The PDK used here is ASAP7 with modified .lib files: the timing, capacitance and power values were changed, while the .lef, .gds and wire RC files are unchanged. All results below are for the modified .lib, and differ from what the original PDK gives.

[config.mk]
export PLATFORM = asap7
export DESIGN_NAME = multicycle_ctrl_fsm
export DESIGN_NICKNAME = d
export VERILOG_FILES = /design/src/rtl/multicycle_ctrl_fsm.sv
export SDC_FILE = /design/constraint.sdc
export NUM_CORES = 1
export LEC_CHECK = 0
export BC_NLDM_LIB_FILES = /design/modified/asap7sc7p5t_AO_RVT_FF_nldm_211120.lib /design/modified/asap7sc7p5t_INVBUF_RVT_FF_nldm_220122.lib /design/modified/asap7sc7p5t_OA_RVT_FF_nldm_211120.lib /design/modified/asap7sc7p5t_SIMPLE_RVT_FF_nldm_211120.lib /design/modified/asap7sc7p5t_SEQ_RVT_FF_nldm_220123.lib
export CAP_MARGIN = 40
export CORE_MARGIN = 1.5
export CORE_UTILIZATION = 30
export CORNER = BC
export CTS_BUF_LIST = BUFx4_ASAP7_75t_R
export DETAILED_ROUTE_END_ITERATION = 6
export DONT_BUFFER_PORTS = 1
export PLACE_DENSITY = 0.46
export SLEW_MARGIN = 10
export SYNTH_ARGS = -nofsm -noshare
export SYNTH_HDL_FRONTEND = slang
export SYNTH_SLANG_ARGS = --single-unit
[constraint.sdc]
# times in ps, capacitances in fF
create_clock -name clk -period 160 [get_ports clk]
set_clock_uncertainty 20 [all_clocks]
set_input_delay 24 -clock clk [delete_from_list [all_inputs] [get_ports clk]]
set_output_delay 24 -clock clk [all_outputs]
set_load 10 [all_outputs]
[src/rtl/multicycle_ctrl_fsm.sv]
// Multicycle RV32I control FSM: state register, retire counter and
// combinational datapath control decoded from state plus IR fields.
module multicycle_ctrl_fsm #(
  parameter bit MEM_WAIT     = 1'b1,
  parameter bit TRAP_ILLEGAL = 1'b1,
  parameter int CNT_W        = 32
) (
  input  logic             clk,
  input  logic             resetn,
  input  logic [6:0]       opcode,
  input  logic [2:0]       funct3,
  input  logic [6:0]       funct7,
  input  logic             zero,
  input  logic             lt,
  input  logic             ltu,
  input  logic             mem_ready,
  output logic [3:0]       state,
  output logic             mem_read,
  output logic             mem_write,
  output logic             ir_write,
  output logic             pc_write,
  output logic             pc_src,
  output logic             reg_write,
  output logic [1:0]       mem_to_reg,
  output logic [1:0]       alu_src_a,
  output logic [1:0]       alu_src_b,
  output logic [3:0]       alu_control,
  output logic [2:0]       imm_src,
  output logic             halted,
  output logic             illegal,
  output logic [CNT_W-1:0] instret
);

  typedef enum logic [3:0] {
    S_IF     = 4'd0,
    S_ID     = 4'd1,
    S_EX_R   = 4'd2,
    S_EX_I   = 4'd3,
    S_EX_S   = 4'd4,
    S_EX_J   = 4'd5,
    S_MEM_RD = 4'd6,
    S_MEM_WR = 4'd7,
    S_WB_ALU = 4'd8,
    S_WB_MEM = 4'd9,
    S_HALT   = 4'd10,
    S_EX_B   = 4'd11,
    S_EX_JR  = 4'd12,
    S_EX_U   = 4'd13,
    S_TRAP   = 4'd14
  } state_t;

  localparam logic [6:0] OP_LOAD   = 7'b0000011;
  localparam logic [6:0] OP_IMM    = 7'b0010011;
  localparam logic [6:0] OP_AUIPC  = 7'b0010111;
  localparam logic [6:0] OP_STORE  = 7'b0100011;
  localparam logic [6:0] OP_OP     = 7'b0110011;
  localparam logic [6:0] OP_LUI    = 7'b0110111;
  localparam logic [6:0] OP_BRANCH = 7'b1100011;
  localparam logic [6:0] OP_JALR   = 7'b1100111;
  localparam logic [6:0] OP_JAL    = 7'b1101111;
  localparam logic [6:0] OP_SYSTEM = 7'b1110011;

  localparam logic [3:0] A_AND  = 4'b0000;
  localparam logic [3:0] A_OR   = 4'b0001;
  localparam logic [3:0] A_ADD  = 4'b0010;
  localparam logic [3:0] A_XOR  = 4'b0011;
  localparam logic [3:0] A_SLL  = 4'b0100;
  localparam logic [3:0] A_SRL  = 4'b0101;
  localparam logic [3:0] A_SUB  = 4'b0110;
  localparam logic [3:0] A_SLT  = 4'b0111;
  localparam logic [3:0] A_SRA  = 4'b1000;
  localparam logic [3:0] A_SLTU = 4'b1001;

  localparam logic [2:0] IMM_I = 3'b000;
  localparam logic [2:0] IMM_S = 3'b001;
  localparam logic [2:0] IMM_B = 3'b010;
  localparam logic [2:0] IMM_U = 3'b011;
  localparam logic [2:0] IMM_J = 3'b100;

  // Illegal encodings either trap for good or fall back to fetch
  localparam state_t S_BAD = TRAP_ILLEGAL ? S_TRAP : S_IF;

  state_t     st, nxt;
  logic       rdy, retire;
  logic       mr, mw, irw, pcw, rw;
  logic       r_ok, br_ok, taken;
  logic [3:0] r_alu, i_alu;

  assign rdy = mem_ready | ~MEM_WAIT;

  always_comb begin
    r_ok  = 1'b1;
    r_alu = A_ADD;
    case ({funct7, funct3})
      10'b0000000_000: r_alu = A_ADD;
      10'b0000000_001: r_alu = A_SLL;
      10'b0000000_010: r_alu = A_SLT;
      10'b0000000_011: r_alu = A_SLTU;
      10'b0000000_100: r_alu = A_XOR;
      10'b0000000_101: r_alu = A_SRL;
      10'b0000000_110: r_alu = A_OR;
      10'b0000000_111: r_alu = A_AND;
      10'b0100000_000: r_alu = A_SUB;
      10'b0100000_101: r_alu = A_SRA;
      default:         r_ok  = 1'b0;
    endcase
  end

  always_comb begin
    i_alu = A_ADD;
    case (funct3)
      3'b000: i_alu = A_ADD;
      3'b001: i_alu = A_SLL;
      3'b010: i_alu = A_SLT;
      3'b011: i_alu = A_SLTU;
      3'b100: i_alu = A_XOR;
      3'b101: i_alu = (funct7 == 7'b0100000) ? A_SRA : A_SRL;
      3'b110: i_alu = A_OR;
      default: i_alu = A_AND;
    endcase
  end

  always_comb begin
    br_ok = 1'b1;
    taken = 1'b0;
    case (funct3)
      3'b000: taken = zero;
      3'b001: taken = ~zero;
      3'b100: taken = lt;
      3'b101: taken = ~lt;
      3'b110: taken = ltu;
      3'b111: taken = ~ltu;
      default: br_ok = 1'b0;
    endcase
  end

  always_comb begin
    nxt         = st;
    retire      = 1'b0;
    mr          = 1'b0;
    mw          = 1'b0;
    irw         = 1'b0;
    pcw         = 1'b0;
    rw          = 1'b0;
    pc_src      = 1'b0;
    mem_to_reg  = 2'b00;
    alu_src_a   = 2'b00;
    alu_src_b   = 2'b00;
    alu_control = A_ADD;
    imm_src     = IMM_I;
    unique case (st)
      S_IF: begin
        mr        = 1'b1;
        alu_src_b = 2'b10;
        if (rdy) begin
          irw = 1'b1;
          pcw = 1'b1;
          nxt = S_ID;
        end
      end
      S_ID: begin
        alu_src_a = 2'b01;
        alu_src_b = 2'b01;
        imm_src   = (opcode == OP_JAL) ? IMM_J : IMM_B;
        case (opcode)
          OP_LOAD, OP_IMM:  nxt = S_EX_I;
          OP_STORE:         nxt = S_EX_S;
          OP_OP:            nxt = S_EX_R;
          OP_BRANCH:        nxt = S_EX_B;
          OP_JAL:           nxt = S_EX_J;
          OP_JALR:          nxt = S_EX_JR;
          OP_LUI, OP_AUIPC: nxt = S_EX_U;
          OP_SYSTEM:
            nxt = (funct3 == 3'b000) ? S_HALT : S_BAD;
          default:          nxt = S_BAD;
        endcase
      end
      S_EX_R: begin
        alu_src_a   = 2'b10;
        alu_control = r_alu;
        nxt         = r_ok ? S_WB_ALU : S_BAD;
      end
      S_EX_I: begin
        alu_src_a = 2'b10;
        alu_src_b = 2'b01;
        if (opcode == OP_LOAD) begin
          nxt = S_MEM_RD;
        end else begin
          alu_control = i_alu;
          nxt         = S_WB_ALU;
        end
      end
      S_EX_S: begin
        alu_src_a = 2'b10;
        alu_src_b = 2'b01;
        imm_src   = IMM_S;
        nxt       = S_MEM_WR;
      end
      S_MEM_RD: begin
        mr = 1'b1;
        if (rdy) nxt = S_WB_MEM;
      end
      S_MEM_WR: begin
        mw = 1'b1;
        if (rdy) begin
          nxt    = S_IF;
          retire = 1'b1;
        end
      end
      S_WB_ALU: begin
        rw = 1'b1;
        if (opcode == OP_JAL || opcode == OP_JALR)
          mem_to_reg = 2'b10;
        nxt    = S_IF;
        retire = 1'b1;
      end
      S_WB_MEM: begin
        rw         = 1'b1;
        mem_to_reg = 2'b01;
        nxt        = S_IF;
        retire     = 1'b1;
      end
      S_EX_B: begin
        alu_src_a   = 2'b10;
        alu_control = A_SUB;
        imm_src     = IMM_B;
        pc_src      = 1'b1;
        pcw         = br_ok & taken;
        nxt         = br_ok ? S_IF : S_BAD;
        retire      = br_ok;
      end
      S_EX_J: begin
        imm_src = IMM_J;
        pc_src  = 1'b1;
        pcw     = 1'b1;
        nxt     = S_WB_ALU;
      end
      S_EX_JR: begin
        alu_src_a = 2'b10;
        alu_src_b = 2'b01;
        pcw       = 1'b1;
        nxt       = S_WB_ALU;
      end
      S_EX_U: begin
        imm_src   = IMM_U;
        alu_src_b = 2'b01;
        alu_src_a = (opcode == OP_LUI) ? 2'b11 : 2'b01;
        nxt       = S_WB_ALU;
      end
      S_HALT, S_TRAP: nxt = st;
      default: nxt = S_IF;
    endcase
  end

  always_ff @(posedge clk or negedge resetn) begin
    if (!resetn) begin
      st      <= S_IF;
      instret <= '0;
    end else begin
      st <= nxt;
      if (retire) instret <= instret + CNT_W'(1);
    end
  end

  // Strobes drop combinationally with reset, even mid-access
  assign mem_read  = resetn & mr;
  assign mem_write = resetn & mw;
  assign ir_write  = resetn & irw;
  assign pc_write  = resetn & pcw;
  assign reg_write = resetn & rw;

  assign state   = st;
  assign halted  = (st == S_HALT);
  assign illegal = (st == S_TRAP);

endmodule

[asap7_excerpts/config.mk]
# From asap7/config.mk (excerpt)
# A value set with ?= is a default, which the design's own settings replace.
export DONT_USE_CELLS          = *x1p*_ASAP7* *xp*_ASAP7*
export DONT_USE_CELLS          += SDF* ICG*
export IO_PLACER_H             ?= M4
export IO_PLACER_V             ?= M5
export PLACE_DENSITY ?= 0.60
export MIN_ROUTING_LAYER       ?= M2
export MIN_CLK_ROUTING_LAYER   ?= M4
export MAX_ROUTING_LAYER       ?= M7
[asap7_excerpts/tech.lef]
# From asap7/lef/asap7_tech_1x_201209.lef (excerpt)
LAYER M2
  TYPE ROUTING ;
  DIRECTION HORIZONTAL ;
  WIDTH 0.018 ;
  PITCH 0.045 0.036 ;
END M2
LAYER M3
  TYPE ROUTING ;
  DIRECTION VERTICAL ;
  PITCH 0.036 ;
  WIDTH 0.018 ;
END M3
LAYER M4
  TYPE ROUTING ;
  DIRECTION HORIZONTAL ;
  PITCH 0.048 ;
  WIDTH 0.024 ;
END M4
LAYER M5
  TYPE ROUTING ;
  DIRECTION VERTICAL ;
  PITCH 0.048 ;
  WIDTH 0.024 ;
END M5
LAYER M6
  TYPE ROUTING ;
  DIRECTION HORIZONTAL ;
  PITCH 0.064 ;
  WIDTH 0.032 ;
END M6
LAYER M7
  TYPE ROUTING ;
  DIRECTION VERTICAL ;
  PITCH 0.064 ;
  WIDTH 0.032 ;
  TYPE ROUTING ;
  DIRECTION VERTICAL ;
END M7
# From asap7/lef/asap7sc7p5t_28_R_1x_220121a.lef (excerpt)
SITE asap7sc7p5t
  CLASS CORE ;
  SIZE 0.054 BY 0.270 ;
END asap7sc7p5t
[asap7_excerpts/setRC.tcl]
# From asap7/setRC.tcl (excerpt)
# Resistance in kohm and capacitance in fF, per um of wire. Final timing uses extracted values instead.
set_layer_rc -layer M2 -resistance 4.62311E-02 -capacitance 1.84542E-01
set_layer_rc -layer M3 -resistance 3.63251E-02 -capacitance 1.53955E-01
set_layer_rc -layer M4 -resistance 2.03083E-02 -capacitance 1.89434E-01
set_layer_rc -layer M5 -resistance 1.93005E-02 -capacitance 1.71593E-01
set_layer_rc -layer M6 -resistance 1.18619E-02 -capacitance 1.76146E-01
set_layer_rc -layer M7 -resistance 1.25311E-02 -capacitance 1.47030E-01
set_wire_rc -signal -resistance 3.23151E-02 -capacitance 1.73323E-01
set_wire_rc -clock -resistance 5.13971E-02 -capacitance 1.44549E-01
[asap7_excerpts/modified/cells.lib]
/* Modified .lib (not the original ASAP7 values) */
/* An excerpt, not the whole library; the values are the modified ones that the flow read. Cells:
   for some kinds of gate, the type with the most total area after synthesis (run 1). It also covers
   part of the worst setup path after synthesis (run 1). Some of that path's arcs have their delay
   table, with only the index points near the path's slews and loads. The other tables are samples,
   cut to their first index points. All files have the units and conditions of the first. Everything
   else is left out. */
/* /design/modified/asap7sc7p5t_AO_RVT_FF_nldm_211120.lib (modified) */
library (asap7sc7p5t_AO_RVT_FF_nldm_211120) {
  delay_model : table_lookup;
  capacitive_load_unit (1,ff);
  leakage_power_unit : "1pW";
  time_unit : "1ps";
  voltage_unit : "1V";
  nom_voltage : 0.77;
  lu_table_template (delay_template_7x7_x1) {
    variable_1 : input_net_transition;
    variable_2 : total_output_net_capacitance;
  }
  cell (AO21x1_ASAP7_75t_R) {
    area : 0.08748;
    leakage_power () {
      value : 60.6912;
    }
    pin (Y) {
      direction : output;
      function : "(A1 * A2) + (B)";
      timing () {
        related_pin : "A2";
        timing_sense : positive_unate;
        timing_type : combinational;
        cell_rise (delay_template_7x7_x1) {
          index_1 ("5, 10");
          index_2 ("5.76, 11.52");
          values ( \
            "23.2534, 36.5696", \
            "24.4753, 37.7994" \
          );
        }
      }
    }
    pin (A1) {
      direction : input;
      capacitance : 0.582808;
      rise_capacitance : 0.582808;
      fall_capacitance : 0.574901;
    }
    pin (A2) {
      direction : input;
      capacitance : 0.596123;
      rise_capacitance : 0.596123;
      fall_capacitance : 0.595961;
    }
    pin (B) {
      direction : input;
      capacitance : 0.596395;
      rise_capacitance : 0.589209;
      fall_capacitance : 0.596395;
    }
  }
}
/* /design/modified/asap7sc7p5t_INVBUF_RVT_FF_nldm_220122.lib (modified) */
library (asap7sc7p5t_INVBUF_RVT_FF_nldm_211120) {
  lu_table_template (delay_template_7x7_x1) {
    variable_1 : input_net_transition;
    variable_2 : total_output_net_capacitance;
  }
  cell (BUFx2_ASAP7_75t_R) {
    area : 0.0729;
    leakage_power () {
      value : 66.1037;
    }
    pin (Y) {
      direction : output;
      function : "A";
    }
    pin (A) {
      direction : input;
      capacitance : 0.727073;
      rise_capacitance : 0.727073;
      fall_capacitance : 0.72665;
    }
  }
  cell (BUFx6f_ASAP7_75t_R) {
    area : 0.1458;
    pin (Y) {
      direction : output;
      function : "A";
      timing () {
        related_pin : "A";
        timing_sense : positive_unate;
        timing_type : combinational;
        cell_fall (delay_template_7x7_x1) {
          index_1 ("5, 10, 20, 40");
          index_2 ("2.88, 5.76, 11.52");
          values ( \
            "6.99726, 7.9758, 9.62022", \
            "8.01906, 8.99046, 10.647", \
            "9.86436, 10.8508, 12.477", \
            "12.5128, 13.554, 15.2556" \
          );
        }
      }
    }
    pin (A) {
      direction : input;
      capacitance : 1.67978;
      rise_capacitance : 1.67978;
      fall_capacitance : 1.67532;
    }
  }
  cell (INVx1_ASAP7_75t_R) {
    area : 0.04374;
    leakage_power () {
      value : 24.4622;
    }
    pin (Y) {
      direction : output;
      function : "!A";
      timing () {
        related_pin : "A";
        timing_sense : negative_unate;
        timing_type : combinational;
        cell_rise (delay_template_7x7_x1) {
          index_1 ("5, 10");
          index_2 ("1.44, 2.88");
          values ( \
            "4.90282, 7.54763", \
            "6.05296, 8.68586" \
          );
        }
      }
    }
    pin (A) {
      direction : input;
      capacitance : 0.923017;
      rise_capacitance : 0.922965;
      fall_capacitance : 0.923017;
    }
  }
}
/* /design/modified/asap7sc7p5t_OA_RVT_FF_nldm_211120.lib (modified) */
library (asap7sc7p5t_OA_RVT_FF_nldm_211120) {
  lu_table_template (delay_template_7x7_x1) {
    variable_1 : input_net_transition;
    variable_2 : total_output_net_capacitance;
  }
  cell (OA21x2_ASAP7_75t_R) {
    area : 0.10206;
    pin (Y) {
      direction : output;
      function : "(A1 * B) + (A2 * B)";
      timing () {
        related_pin : "A2";
        timing_sense : positive_unate;
        timing_type : combinational;
        cell_rise (delay_template_7x7_x1) {
          index_1 ("5, 10, 20");
          index_2 ("1.44, 2.88, 5.76");
          values ( \
            "11.715, 13.6703, 17.036", \
            "12.7763, 14.7313, 18.0932", \
            "14.8755, 16.8254, 20.1889" \
          );
        }
      }
    }
    pin (A1) {
      direction : input;
      capacitance : 0.667826;
      rise_capacitance : 0.65893;
      fall_capacitance : 0.667826;
    }
    pin (A2) {
      direction : input;
      capacitance : 0.700369;
      rise_capacitance : 0.700369;
      fall_capacitance : 0.700295;
    }
    pin (B) {
      direction : input;
      capacitance : 0.687227;
      rise_capacitance : 0.687227;
      fall_capacitance : 0.679592;
    }
  }
  cell (OA22x2_ASAP7_75t_R) {
    area : 0.1458;
    leakage_power () {
      value : 167.135;
    }
    pin (Y) {
      direction : output;
      function : "(A1 * B1) + (A1 * B2) + (A2 * B1) + (A2 * B2)";
    }
    pin (A1) {
      direction : input;
      capacitance : 0.659679;
      rise_capacitance : 0.651423;
      fall_capacitance : 0.659679;
    }
    pin (A2) {
      direction : input;
      capacitance : 0.701558;
      rise_capacitance : 0.701231;
      fall_capacitance : 0.701558;
    }
    pin (B1) {
      direction : input;
      capacitance : 0.608259;
      rise_capacitance : 0.608259;
      fall_capacitance : 0.607887;
    }
    pin (B2) {
      direction : input;
      capacitance : 0.667662;
      rise_capacitance : 0.667662;
      fall_capacitance : 0.660551;
    }
  }
}
/* /design/modified/asap7sc7p5t_SIMPLE_RVT_FF_nldm_211120.lib (modified) */
library (asap7sc7p5t_SIMPLE_RVT_FF_nldm_250407) {
  lu_table_template (delay_template_7x7) {
    variable_1 : input_net_transition;
    variable_2 : total_output_net_capacitance;
  }
  power_lut_template (power_template_7x7) {
    variable_1 : input_transition_time;
    variable_2 : total_output_net_capacitance;
  }
  cell (AND3x1_ASAP7_75t_R) {
    area : 0.08748;
    cell_leakage_power : 95.4338;
    leakage_power () {
      value : 95.4338;
    }
    pin (Y) {
      direction : output;
      function : "(A * B * C)";
      timing () {
        related_pin : "B";
        timing_sense : positive_unate;
        timing_type : combinational;
        cell_rise (delay_template_7x7) {
          index_1 ("10, 20, 40");
          index_2 ("0.72, 1.44, 2.88, 5.76");
          values ( \
            "16.6555, 19.0967, 23.2828, 30.8047", \
            "18.4045, 20.8593, 25.0538, 32.5729", \
            "20.9427, 23.4637, 27.7542, 35.4356" \
          );
        }
      }
      timing () {
        related_pin : "C";
        timing_sense : positive_unate;
        timing_type : combinational;
        cell_rise (delay_template_7x7) {
          index_1 ("10, 20");
          index_2 ("1.44, 2.88");
          values ( \
            "19.18, 23.3674", \
            "20.3149, 24.5135" \
          );
        }
      }
      internal_power () {
        related_pin : "C";
        rise_power (power_template_7x7) {
          index_1 ("5, 10, 20");
          index_2 ("0.72, 1.44, 2.88");
          values ( \
            "0.55043, 0.565378, 0.583416", \
            "0.534199, 0.548986, 0.56708", \
            "0.519141, 0.528814, 0.544932" \
          );
        }
      }
    }
    pin (A) {
      direction : input;
      capacitance : 0.731721;
      rise_capacitance : 0.730713;
      fall_capacitance : 0.731721;
    }
    pin (B) {
      direction : input;
      capacitance : 0.685941;
      rise_capacitance : 0.685941;
      fall_capacitance : 0.673429;
    }
    pin (C) {
      direction : input;
      capacitance : 0.722867;
      rise_capacitance : 0.722867;
      fall_capacitance : 0.709495;
    }
  }
  cell (NAND2x1_ASAP7_75t_R) {
    area : 0.08748;
    cell_leakage_power : 63.5298;
    leakage_power () {
      value : 63.5298;
    }
    pin (Y) {
      direction : output;
      function : "(!A) + (!B)";
      timing () {
        related_pin : "A";
        timing_sense : negative_unate;
        timing_type : combinational;
        cell_rise (delay_template_7x7) {
          index_1 ("5, 10, 20");
          index_2 ("0.72, 1.44");
          values ( \
            "4.26522, 5.36646", \
            "5.16669, 6.27451", \
            "6.76187, 8.08" \
          );
        }
      }
    }
    pin (A) {
      direction : input;
      capacitance : 1.23004;
      rise_capacitance : 1.23004;
      fall_capacitance : 1.19165;
    }
    pin (B) {
      direction : input;
      capacitance : 1.23183;
      rise_capacitance : 1.22999;
      fall_capacitance : 1.23183;
    }
  }
  cell (NOR2x1_ASAP7_75t_R) {
    area : 0.08748;
    cell_leakage_power : 61.011;
    leakage_power () {
      value : 61.011;
    }
    pin (Y) {
      direction : output;
      function : "(!A * !B)";
      timing () {
        related_pin : "A";
        timing_sense : negative_unate;
        timing_type : combinational;
        cell_rise (delay_template_7x7) {
          index_1 ("5, 10");
          index_2 ("0.72, 1.44");
          values ( \
            "6.0407, 7.72253", \
            "7.12574, 8.86125" \
          );
        }
      }
    }
    pin (A) {
      direction : input;
      capacitance : 1.30733;
      rise_capacitance : 1.2633;
      fall_capacitance : 1.30733;
    }
    pin (B) {
      direction : input;
      capacitance : 1.32503;
      rise_capacitance : 1.32503;
      fall_capacitance : 1.32268;
    }
  }
  cell (OR3x1_ASAP7_75t_R) {
    area : 0.08748;
    cell_leakage_power : 56.0612;
    leakage_power () {
      value : 56.0612;
    }
    pin (Y) {
      direction : output;
      function : "(A) + (B) + (C)";
      timing () {
        related_pin : "A";
        timing_sense : positive_unate;
        timing_type : combinational;
        cell_rise (delay_template_7x7) {
          index_1 ("5, 10, 20");
          index_2 ("0.72, 1.44, 2.88");
          values ( \
            "5.29233, 6.39503, 8.46187", \
            "6.03787, 7.14196, 9.21278", \
            "7.05621, 8.1762, 10.2754" \
          );
        }
      }
    }
    pin (A) {
      direction : input;
      capacitance : 0.719065;
      rise_capacitance : 0.719065;
      fall_capacitance : 0.717714;
    }
    pin (B) {
      direction : input;
      capacitance : 0.674506;
      rise_capacitance : 0.661606;
      fall_capacitance : 0.674506;
    }
    pin (C) {
      direction : input;
      capacitance : 0.710895;
      rise_capacitance : 0.696479;
      fall_capacitance : 0.710895;
    }
  }
  cell (TIEHIx1_ASAP7_75t_R) {
    area : 0.04374;
    cell_leakage_power : 0.752416;
    leakage_power () {
      value : 0.752416;
    }
    pin (H) {
      direction : output;
      function : "1";
    }
  }
  cell (XNOR2x2_ASAP7_75t_R) {
    area : 0.16038;
    cell_leakage_power : 196.044;
    leakage_power () {
      value : 196.044;
    }
    pin (Y) {
      direction : output;
      function : "(A * B) + (!A * !B)";
      timing () {
        related_pin : "A";
        timing_sense : non_unate;
        timing_type : combinational;
        cell_rise (delay_template_7x7) {
          index_1 ("5, 10");
          index_2 ("1.44, 2.88");
          values ( \
            "12.4412, 13.8016", \
            "13.1344, 14.4981" \
          );
        }
      }
      internal_power () {
        related_pin : "B";
        rise_power (power_template_7x7) {
          index_1 ("5, 10");
          index_2 ("1.44, 2.88, 5.76");
          values ( \
            "1.15313, 1.17133, 1.18678", \
            "1.14212, 1.15923, 1.17562" \
          );
        }
      }
    }
    pin (A) {
      direction : input;
      capacitance : 1.19046;
      rise_capacitance : 1.18341;
      fall_capacitance : 1.19046;
    }
    pin (B) {
      direction : input;
      capacitance : 1.11577;
      rise_capacitance : 1.11577;
      fall_capacitance : 1.01004;
    }
  }
}
/* /design/modified/asap7sc7p5t_SEQ_RVT_FF_nldm_220123.lib (modified) */
library (asap7sc7p5t_SEQ_RVT_FF_nldm_220123) {
  lu_table_template (delay_template_7x7) {
    variable_1 : input_net_transition;
    variable_2 : total_output_net_capacitance;
  }
  power_lut_template (passive_power_template_7x1) {
    variable_1 : input_transition_time;
  }
  cell (DFFASRHQNx1_ASAP7_75t_R) {
    area : 0.37908;
    leakage_power () {
      value : 213.552;
    }
    pin (QN) {
      direction : output;
      function : "IQN";
      timing () {
        related_pin : "CLK";
        timing_sense : non_unate;
        timing_type : rising_edge;
        cell_fall (delay_template_7x7) {
          index_1 ("5, 10");
          index_2 ("0.72, 1.44, 2.88");
          values ( \
            "18.6264, 20.6248, 23.8459", \
            "19.4078, 21.4087, 24.6302" \
          );
        }
      }
    }
    pin (CLK) {
      direction : input;
      capacitance : 0.689318;
      rise_capacitance : 0.689318;
      fall_capacitance : 0.689052;
      internal_power () {
        when : "(!D * !RESETN * !SETN * !QN)";
        rise_power (passive_power_template_7x1) {
          index_1 ("5, 10, 20");
          values ( \
            "0.50175, 0.49449, 0.487458" \
          );
        }
      }
    }
    pin (D) {
      direction : input;
      capacitance : 0.854098;
      rise_capacitance : 0.854098;
      fall_capacitance : 0.8501;
    }
    pin (RESETN) {
      direction : input;
      capacitance : 1.09999;
      rise_capacitance : 1.09999;
      fall_capacitance : 1.09642;
    }
    pin (SETN) {
      direction : input;
      capacitance : 1.59531;
      rise_capacitance : 1.59209;
      fall_capacitance : 1.59531;
    }
    ff (IQN,IQNN) {
      clear : "!SETN";
      clocked_on : "CLK";
      next_state : "!D";
      preset : "!RESETN";
    }
  }
}
# results with the modified .lib
; Use of the excerpt's cells after synthesis (run 1)
[synth_cell_usage]
columns = lib_cell, count, total_area_um2
row1 = DFFASRHQNx1, 36, 13.647
row2 = XNOR2x2, 22, 3.528
row3 = AND3x1, 31, 2.712
row4 = INVx1, 48, 2.100
row5 = OR3x1, 20, 1.750
row6 = AO21x1, 18, 1.575
row7 = NAND2x1, 14, 1.225
row8 = NOR2x1, 12, 1.050
row9 = OA22x2, 6, 0.875
row10 = BUFx2, 11, 0.802
row11 = OA21x2, 6, 0.612
row12 = BUFx6f, 2, 0.292
row13 = TIEHIx1, 1, 0.044
row14 = other types (24), 107, 12.203
row15 = total, 334, 42.413

; Slew, load and delay along the worst setup path after synthesis (run 1)
; OpenSTA, ideal clock, no wires.
[synth_path_start]
kind = register -> output
launch_clk_at_ps = 0.0
[synth_path_arcs]
columns = lib_cell, arc, edge_in_out, in_slew_ps, fanout, output_load_fF, cell_delay_ps, out_arrival_ps
row1 = DFFASRHQNx1, CLK to QN, rise to fall, 0.0, 1, 1.68, 20.4, 20.4
row2 = BUFx6f, A to Y, fall to fall, 10.4, 9, 8.38, 9.8, 30.2
row3 = INVx1, A to Y, fall to rise, 6.3, 2, 1.96, 6.2, 36.3
row4 = BUFx2, A to Y, rise to rise, 9.4, 10, 16.14, 20.7, 57.0
row5 = AND3x1, B to Y, rise to rise, 30.3, 4, 2.30, 24.7, 81.8
row6 = AND3x1, C to Y, rise to rise, 17.4, 2, 1.86, 21.3, 103.0
row7 = OA21x2, A2 to Y, rise to rise, 14.8, 1, 0.60, 12.6, 115.7
row8 = AO21x1, A2 to Y, rise to rise, 5.0, 1, 10.00, 33.1, 148.7
[synth_path_end]
arrival_ps = 148.7
t_required_ps = 116.0
slack_ps = -32.7

# results with the modified .lib
==> flow_summary.json, run 1 <==
{
  "outcome": "complete, but fails checks",
  "violations": "setup timing",
  "switching_power_uw": 182,
  "max_stage_delay_ps": 25,
  "cts_made_buffers": 5,
  "synth_compound_area_frac": 0.141,
  "grt_pass1_wl_um": 1820,
  "synthAdderAreaFrac": 0,
  "synthXorXnorAreaFrac": 0.0873,
  "critPathLaunchType": "flip-flop",
  "final_core_util": 0.448,
  "critPathMostFrequentCell": "AND3x4",
  "place_congestion": 0.522,
  "final_max_slew_viol_count": 0,
  "ys_ff_latch": 36,
  "firstDrtPassIters": 4,
  "gr-usage-all-layers": 0.0625,
  "hpwlAfterDp_um": 857,
  "post-route-drc-count": 0,
  "ir_worst_vdd_mv": 5.96,
  "finalCritPeriodShare": 1.15,
  "portBuffers": 0,
  "cts_root_buffer": "BUFx4",
  "drt-initial-drc-count": 100,
  "synthCells": 334,
  "setup.worst_path.start": "state[2]",
  "endpoint": "alu_control[2]",
  "crit_fanout": 4,
  "hold_violations": 0,
  "crit_type": "reg2out",
  "synth_comb_area_leader": "simple AND/OR/NAND/NOR gates",
  "synth_area_um2": 42.4,
  "tightestPinTransition_ps": 99.5,
  "htreeDepth": 2,
  "num_antenna_cells": 0,
  "wl_um": 1170,
  "path_buf_inv": 1,
  "register_area_um2": 13.6,
  "num_vias": 3723,
  "io_pins": 80,
  "cp.depth": 6,
  "cp.arrival_ps": 140,
  "max_freq_mhz": 5440,
  "seqPwrFrac": 0.525,
  "clkTransAtPathRegs_ps": 13,
  "ys_warn_count": 1,
  "final_common_cell": "BUFx3",
  "fillers": 752,
  "layout_setup_ws_ps": -23.8,
  "rr_endpoint": "instret[2]",
  "clkLatencyLatePin_ps": 26,
  "setup_viol": 48,
  "fin_nets": 498,
  "internal-power_uw": 529,
  "cts.sinks": 36,
  "r2r_start": "state[3]",
  "path_cells": "AND2x4 -> AND3x4 -> AND3x4 -> OA21x2 -> AO21x2 -> BUFx6f",
  "rsz0062_at_grt": "yes",
  "drv_cap": 0,
  "total_power_uw": 710,
  "layout-area-overhead-vs-synth_pct": 45.1,
  "core_um2": 137,
  "power_switching_share": 0.256,
  "grt_max_degree": 37,
  "cts_buffer_depth": 2,
  "cp.required_ps": 116,
  "crit_family": "simple AND/OR/NAND/NOR gates",
  "wl_per_cell_um": 2.07,
  "die_h_um": 14.9,
  "reg2reg_slack_ps": -18,
  "slew_headroom": 0.689,
  "reg2reg_depth": 9,
  "die_area_um2": 222,
  "hp-class": "in2reg",
  "power.density_nw_per_um2": 11500,
  "initial_core_util": 0.309,
  "first_global_vias": 3502,
  "layout_common_cells": "BUFx3 (72), INVx1 (46), BUFx6f (36), DFFASRHQNx1 (36), TIEHIx1 (36)",
  "viasPerCell": 6.62,
  "overflow": 0,
  "power.leakage_nw": 45.6,
  "fp.dieW_um": 14.9,
  "cts_tree": "built",
  "seq_area_frac_synth": 0.322,
  "comb_power_share": 0.086,
  "cp_slowest_cell": "DFFASRHQNx1",
  "power_frac_clock": 0.389,
  "floorplan.rows": 43,
  "synth-simple-area-share": 0.356,
  "multi_input_area_um2": 27.8,
  "post-route-min-period_ps": 184,
  "endpoint_kind": "output port",
  "yosysUniqueCellTypes": 37,
  "drive_gt1_frac": 0.464,
  "ant_nets": 0,
  "synth_area_per_cell_um2": 0.127
}
==> stage by stage <==
step                      area (um^2)  hold slack [ps]  setup WS (ps)  TNS (ps)  instances
after global routing             61.5             2.72          -28.0      -770        562
after global placement           55.1            -2.40          -6.31     -9.71        521
final                            61.5             3.29          -23.8      -583        562
after CTS                        60.0            0.382          -23.4      -305        552
after detailed placement         55.1            -2.76          -6.28     -12.8        521
after floorplan                  45.9            -4.62          -10.6      -103        369
==> worst reg2reg max path, delay by kind of cell (launching register included) <==
kind / cells / stage delay (ps)
xor+xnor: 1 / 13
buf+inv: 5 / 55
simple gates: 2 / 33
compound gates: 1 / 26
flops: 1 / 24
==> worst min-delay path by stage <==
stage / from / endpoint / slack (ps) / cells past startpoint
floorplan: resetn / instret[0] / -5 / 0
global placement: resetn / instret[28] / -2 / 0
detailed placement: resetn / instret[28] / -3 / 0
CTS: resetn / instret[28] / 0.4 / 1
global route: opcode[6] / state[2] / 3 / 4
finish: opcode[5] / state[1] / 3 / 3
==> metal layers <==
metal	share of wire	GRT usage	routed length [um]	up-vias
M7	0	0	0	-
M4	0.087	0.0284	102	58
M2	0.39	0.138	456	2055
M3	0.47	0.120	552	195
M1	-	-	-	1415
M5	0.048	0.0182	56	0
M6	0	0	0	0
==> Yosys cell counts, drive strengths merged <==
master	instances	area, um^2
OR3	20	1.75
BUF	18	1.53
OR4	11	1.12
AO33	1	0.146
AO22	2	0.262
OAI22	1	0.146
AOI22	1	0.146
OA22	6	0.875
OR5	5	0.583
AND4	22	2.26
NOR2	14	1.34
NAND2	14	1.22
TIEHI	1	0.0437
OAI21	5	0.583
INV	53	2.39
AO32	4	0.467
NAND3	3	0.481
DFFASRHQN	36	13.6
NOR3	1	0.160
XNOR2	23	3.70
AOI21	7	0.816
AND5	9	1.75
OR2	4	0.350
AO21	18	1.57
OA211	3	0.350
AND3	32	2.81
AND2	14	1.28
OA21	6	0.612
==> state kept, by name, summed over array words and instances, names as in the netlist <==
signal	count
state	4
instret	32
==> power by group through the flow <==
| stage | Sequential, mW | Clock [mW] | Combinational [mW] |
|---|---|---|---|
| floorplan | 0.381 | 0 | 0.0521 |
| global placement | 0.381 | 0 | 0.0491 |
| detailed placement | 0.381 | 0 | 0.0492 |
| CTS | 0.373 | 0.281 | 0.0606 |
| global route | 0.373 | 0.292 | 0.0645 |
| finish | 0.373 | 0.276 | 0.0611 |
==> kinds of logic after synthesis <==
family          Yosys count
simple gates            149
xor+xnor                 23
buf+inv                  71
compound gates           54
flops                    36
other cells               1
==> final cells by class <==
type | instances | share of cell area
flip-flops and latches | 36 | 0.222
tie cells | 36 | 0.0256
clock inverters | 1 | 0.000948
repair buffers | 117 | 0.207
well taps | 86 | 0.0408
clock buffers | 7 | 0.0116
inverters | 53 | 0.0408
multi-input cells | 226 | 0.452
==> timing repair <==
item                                    CTS  global route
endpoints found under the setup margin   28            51
setup buffers                            17            14
resized for setup                        43            21
hold endpoints to repair                 38             1
pin swaps                                31            28
hold buffers                              3             1
cloned                                    3             0
Note: power is estimated with default switching activity, not from simulation.
==> run 2: changes to the inputs <==
--- a/config.mk
+++ b/config.mk
@@ -14,6 +14,7 @@
 export DETAILED_ROUTE_END_ITERATION = 6
 export DONT_BUFFER_PORTS = 1
 export PLACE_DENSITY = 0.46
+export SKIP_CTS_REPAIR_TIMING = 1
 export SLEW_MARGIN = 10
 export SYNTH_ARGS = -nofsm -noshare
 export SYNTH_HDL_FRONTEND = slang
# results with the modified .lib
==> flow_summary.json, run 2 (synthesized netlist as in run 1, its figures left out) <==
{
  "endpoint_kind": "output port",
  "die_h_um": 14.9,
  "fin_nets": 487,
  "clkLatencyLatePin_ps": 26,
  "violations": "setup timing",
  "fillers": 760,
  "core_um2": 137,
  "hp-class": "in2reg",
  "total_power_uw": 711,
  "first_global_vias": 3339,
  "cts_tree": "built",
  "crit_fanout": 4,
  "wl_um": 1150,
  "viasPerCell": 6.68,
  "r2r_start": "state[2]",
  "post-route-drc-count": 0,
  "layout_setup_ws_ps": -25.8,
  "cp.required_ps": 116,
  "place_congestion": 0.522,
  "layout_common_cells": "BUFx3 (75), INVx1 (46), DFFASRHQNx1 (36), TIEHIx1 (36), BUFx6f (23)",
  "outcome": "complete, but fails checks",
  "overflow": 0,
  "wl_per_cell_um": 2.08,
  "slew_headroom": 0.689,
  "portBuffers": 0,
  "initial_core_util": 0.309,
  "finalCritPeriodShare": 1.16,
  "cts_buffer_depth": 2,
  "rsz0062_at_grt": "yes",
  "wl_m3_um": 533,
  "grt_max_degree": 43,
  "drive_gt1_frac": 0.447,
  "gr-usage-all-layers": 0.0590,
  "rr_endpoint": "instret[2]",
  "hold_violations": 0,
  "ir_worst_vdd_mv": 5.96,
  "final_core_util": 0.434,
  "die_area_um2": 222,
  "tightestPinTransition_ps": 99.6,
  "wl_m4_um": 98,
  "reg2reg_slack_ps": -12,
  "final_common_cell": "BUFx3",
  "drv_cap": 0,
  "grt_pass1_wl_um": 1730,
  "drt-m2-wl_um": 454,
  "num_vias": 3680,
  "cts_root_buffer": "BUFx4",
  "floorplan.rows": 43,
  "power.leakage_nw": 43.1,
  "ant_nets": 0,
  "power.density_nw_per_um2": 11900,
  "regMostFlops": "instret",
  "design_area_um2": 59.5,
  "drt-initial-drc-count": 76,
  "min_to": "state[2]",
  "post-route-min-period_ps": 186,
  "placed_area_um2": 55.1,
  "hold_path_depth": 4,
  "io_pins": 80,
  "layout-area-overhead-vs-synth_pct": 40.4,
  "max_freq_mhz": 5380,
  "largest_reg_flops": 32,
  "register_area_um2": 13.6,
  "cts_made_buffers": 5,
  "crit_type": "reg2out",
  "min_from": "opcode[6]",
  "num_antenna_cells": 0,
  "firstDrtPassIters": 3,
  "multi_input_area_um2": 27.6,
  "hpwlAfterDp_um": 857,
  "final_max_slew_viol_count": 0,
  "cp.arrival_ps": 142,
  "htreeDepth": 2,
  "fp.dieW_um": 14.9,
  "reg2reg_depth": 9,
  "cts.sinks": 36,
  "critPathLaunchType": "flip-flop",
  "post-place-ws_ps": -6.28,
  "setup_viol": 50,
  "clkTransAtPathRegs_ps": 13
}
run 2: cell type report:
type | instances | share of cell area
Multi-Input combinational cell | 226 | 0.463
Sequential cell | 36 | 0.229
Timing Repair Buffer | 106 | 0.184
Tap cell | 86 | 0.0421
Inverter | 53 | 0.0419
Tie cell | 36 | 0.0265
Clock buffer | 7 | 0.0120
Clock inverter | 1 | 0.000980
run 2: worst max-delay path by stage:
stage	startpoint	to	slack, ps	depth (start not counted)
floorplan	state[3]	alu_control[2]	-11	5
global placement	state[2]	alu_control[2]	-6	6
detailed placement	state[2]	alu_control[2]	-6	6
CTS	state[2]	alu_control[2]	-35	6
global route	state[2]	pc_write	-30	6
finish	state[2]	alu_control[2]	-26	6
run 2: stage by stage:
step / instances / hold WS [ps] / setup TNS (ps)
finish: 551 / 2.74 / -456
global route: 551 / 2.75 / -646
CTS: 529 / -30.8 / -366
detailed placement: 521 / -2.76 / -12.8
global placement: 521 / -2.40 / -9.71
floorplan: 369 / -4.62 / -103
run 2: power by group:
| group | switching (mW) | leakage (nW) | internal, mW |
|---|---|---|---|
| logic | 0.0366 | 37.9 | 0.0253 |
| clock network | 0.145 | 0.429 | 0.131 |
| registers | 0 | 4.77 | 0.373 |
| total | 0.182 | 43.1 | 0.529 |
run 2: routing by layer:
metal / global-route usage / vias to the layer above / share of wire
M3: 0.111 / 187 / 0.47
M5: 0.0182 / 0 / 0.051
M6: 0 / 0 / 0
M4: 0.0269 / 61 / 0.086
M1: - / 1393 / -
M2: 0.132 / 2039 / 0.40
M7: 0 / - / 0
run 2: critical path: stages, from the launching register on:
cell and delay [ps]:
DFFASRHQNx1 27, AND2x4 17, AND3x4 17, AND3x4 16, OA21x2 12, AO21x2 15
BUFx6f 9
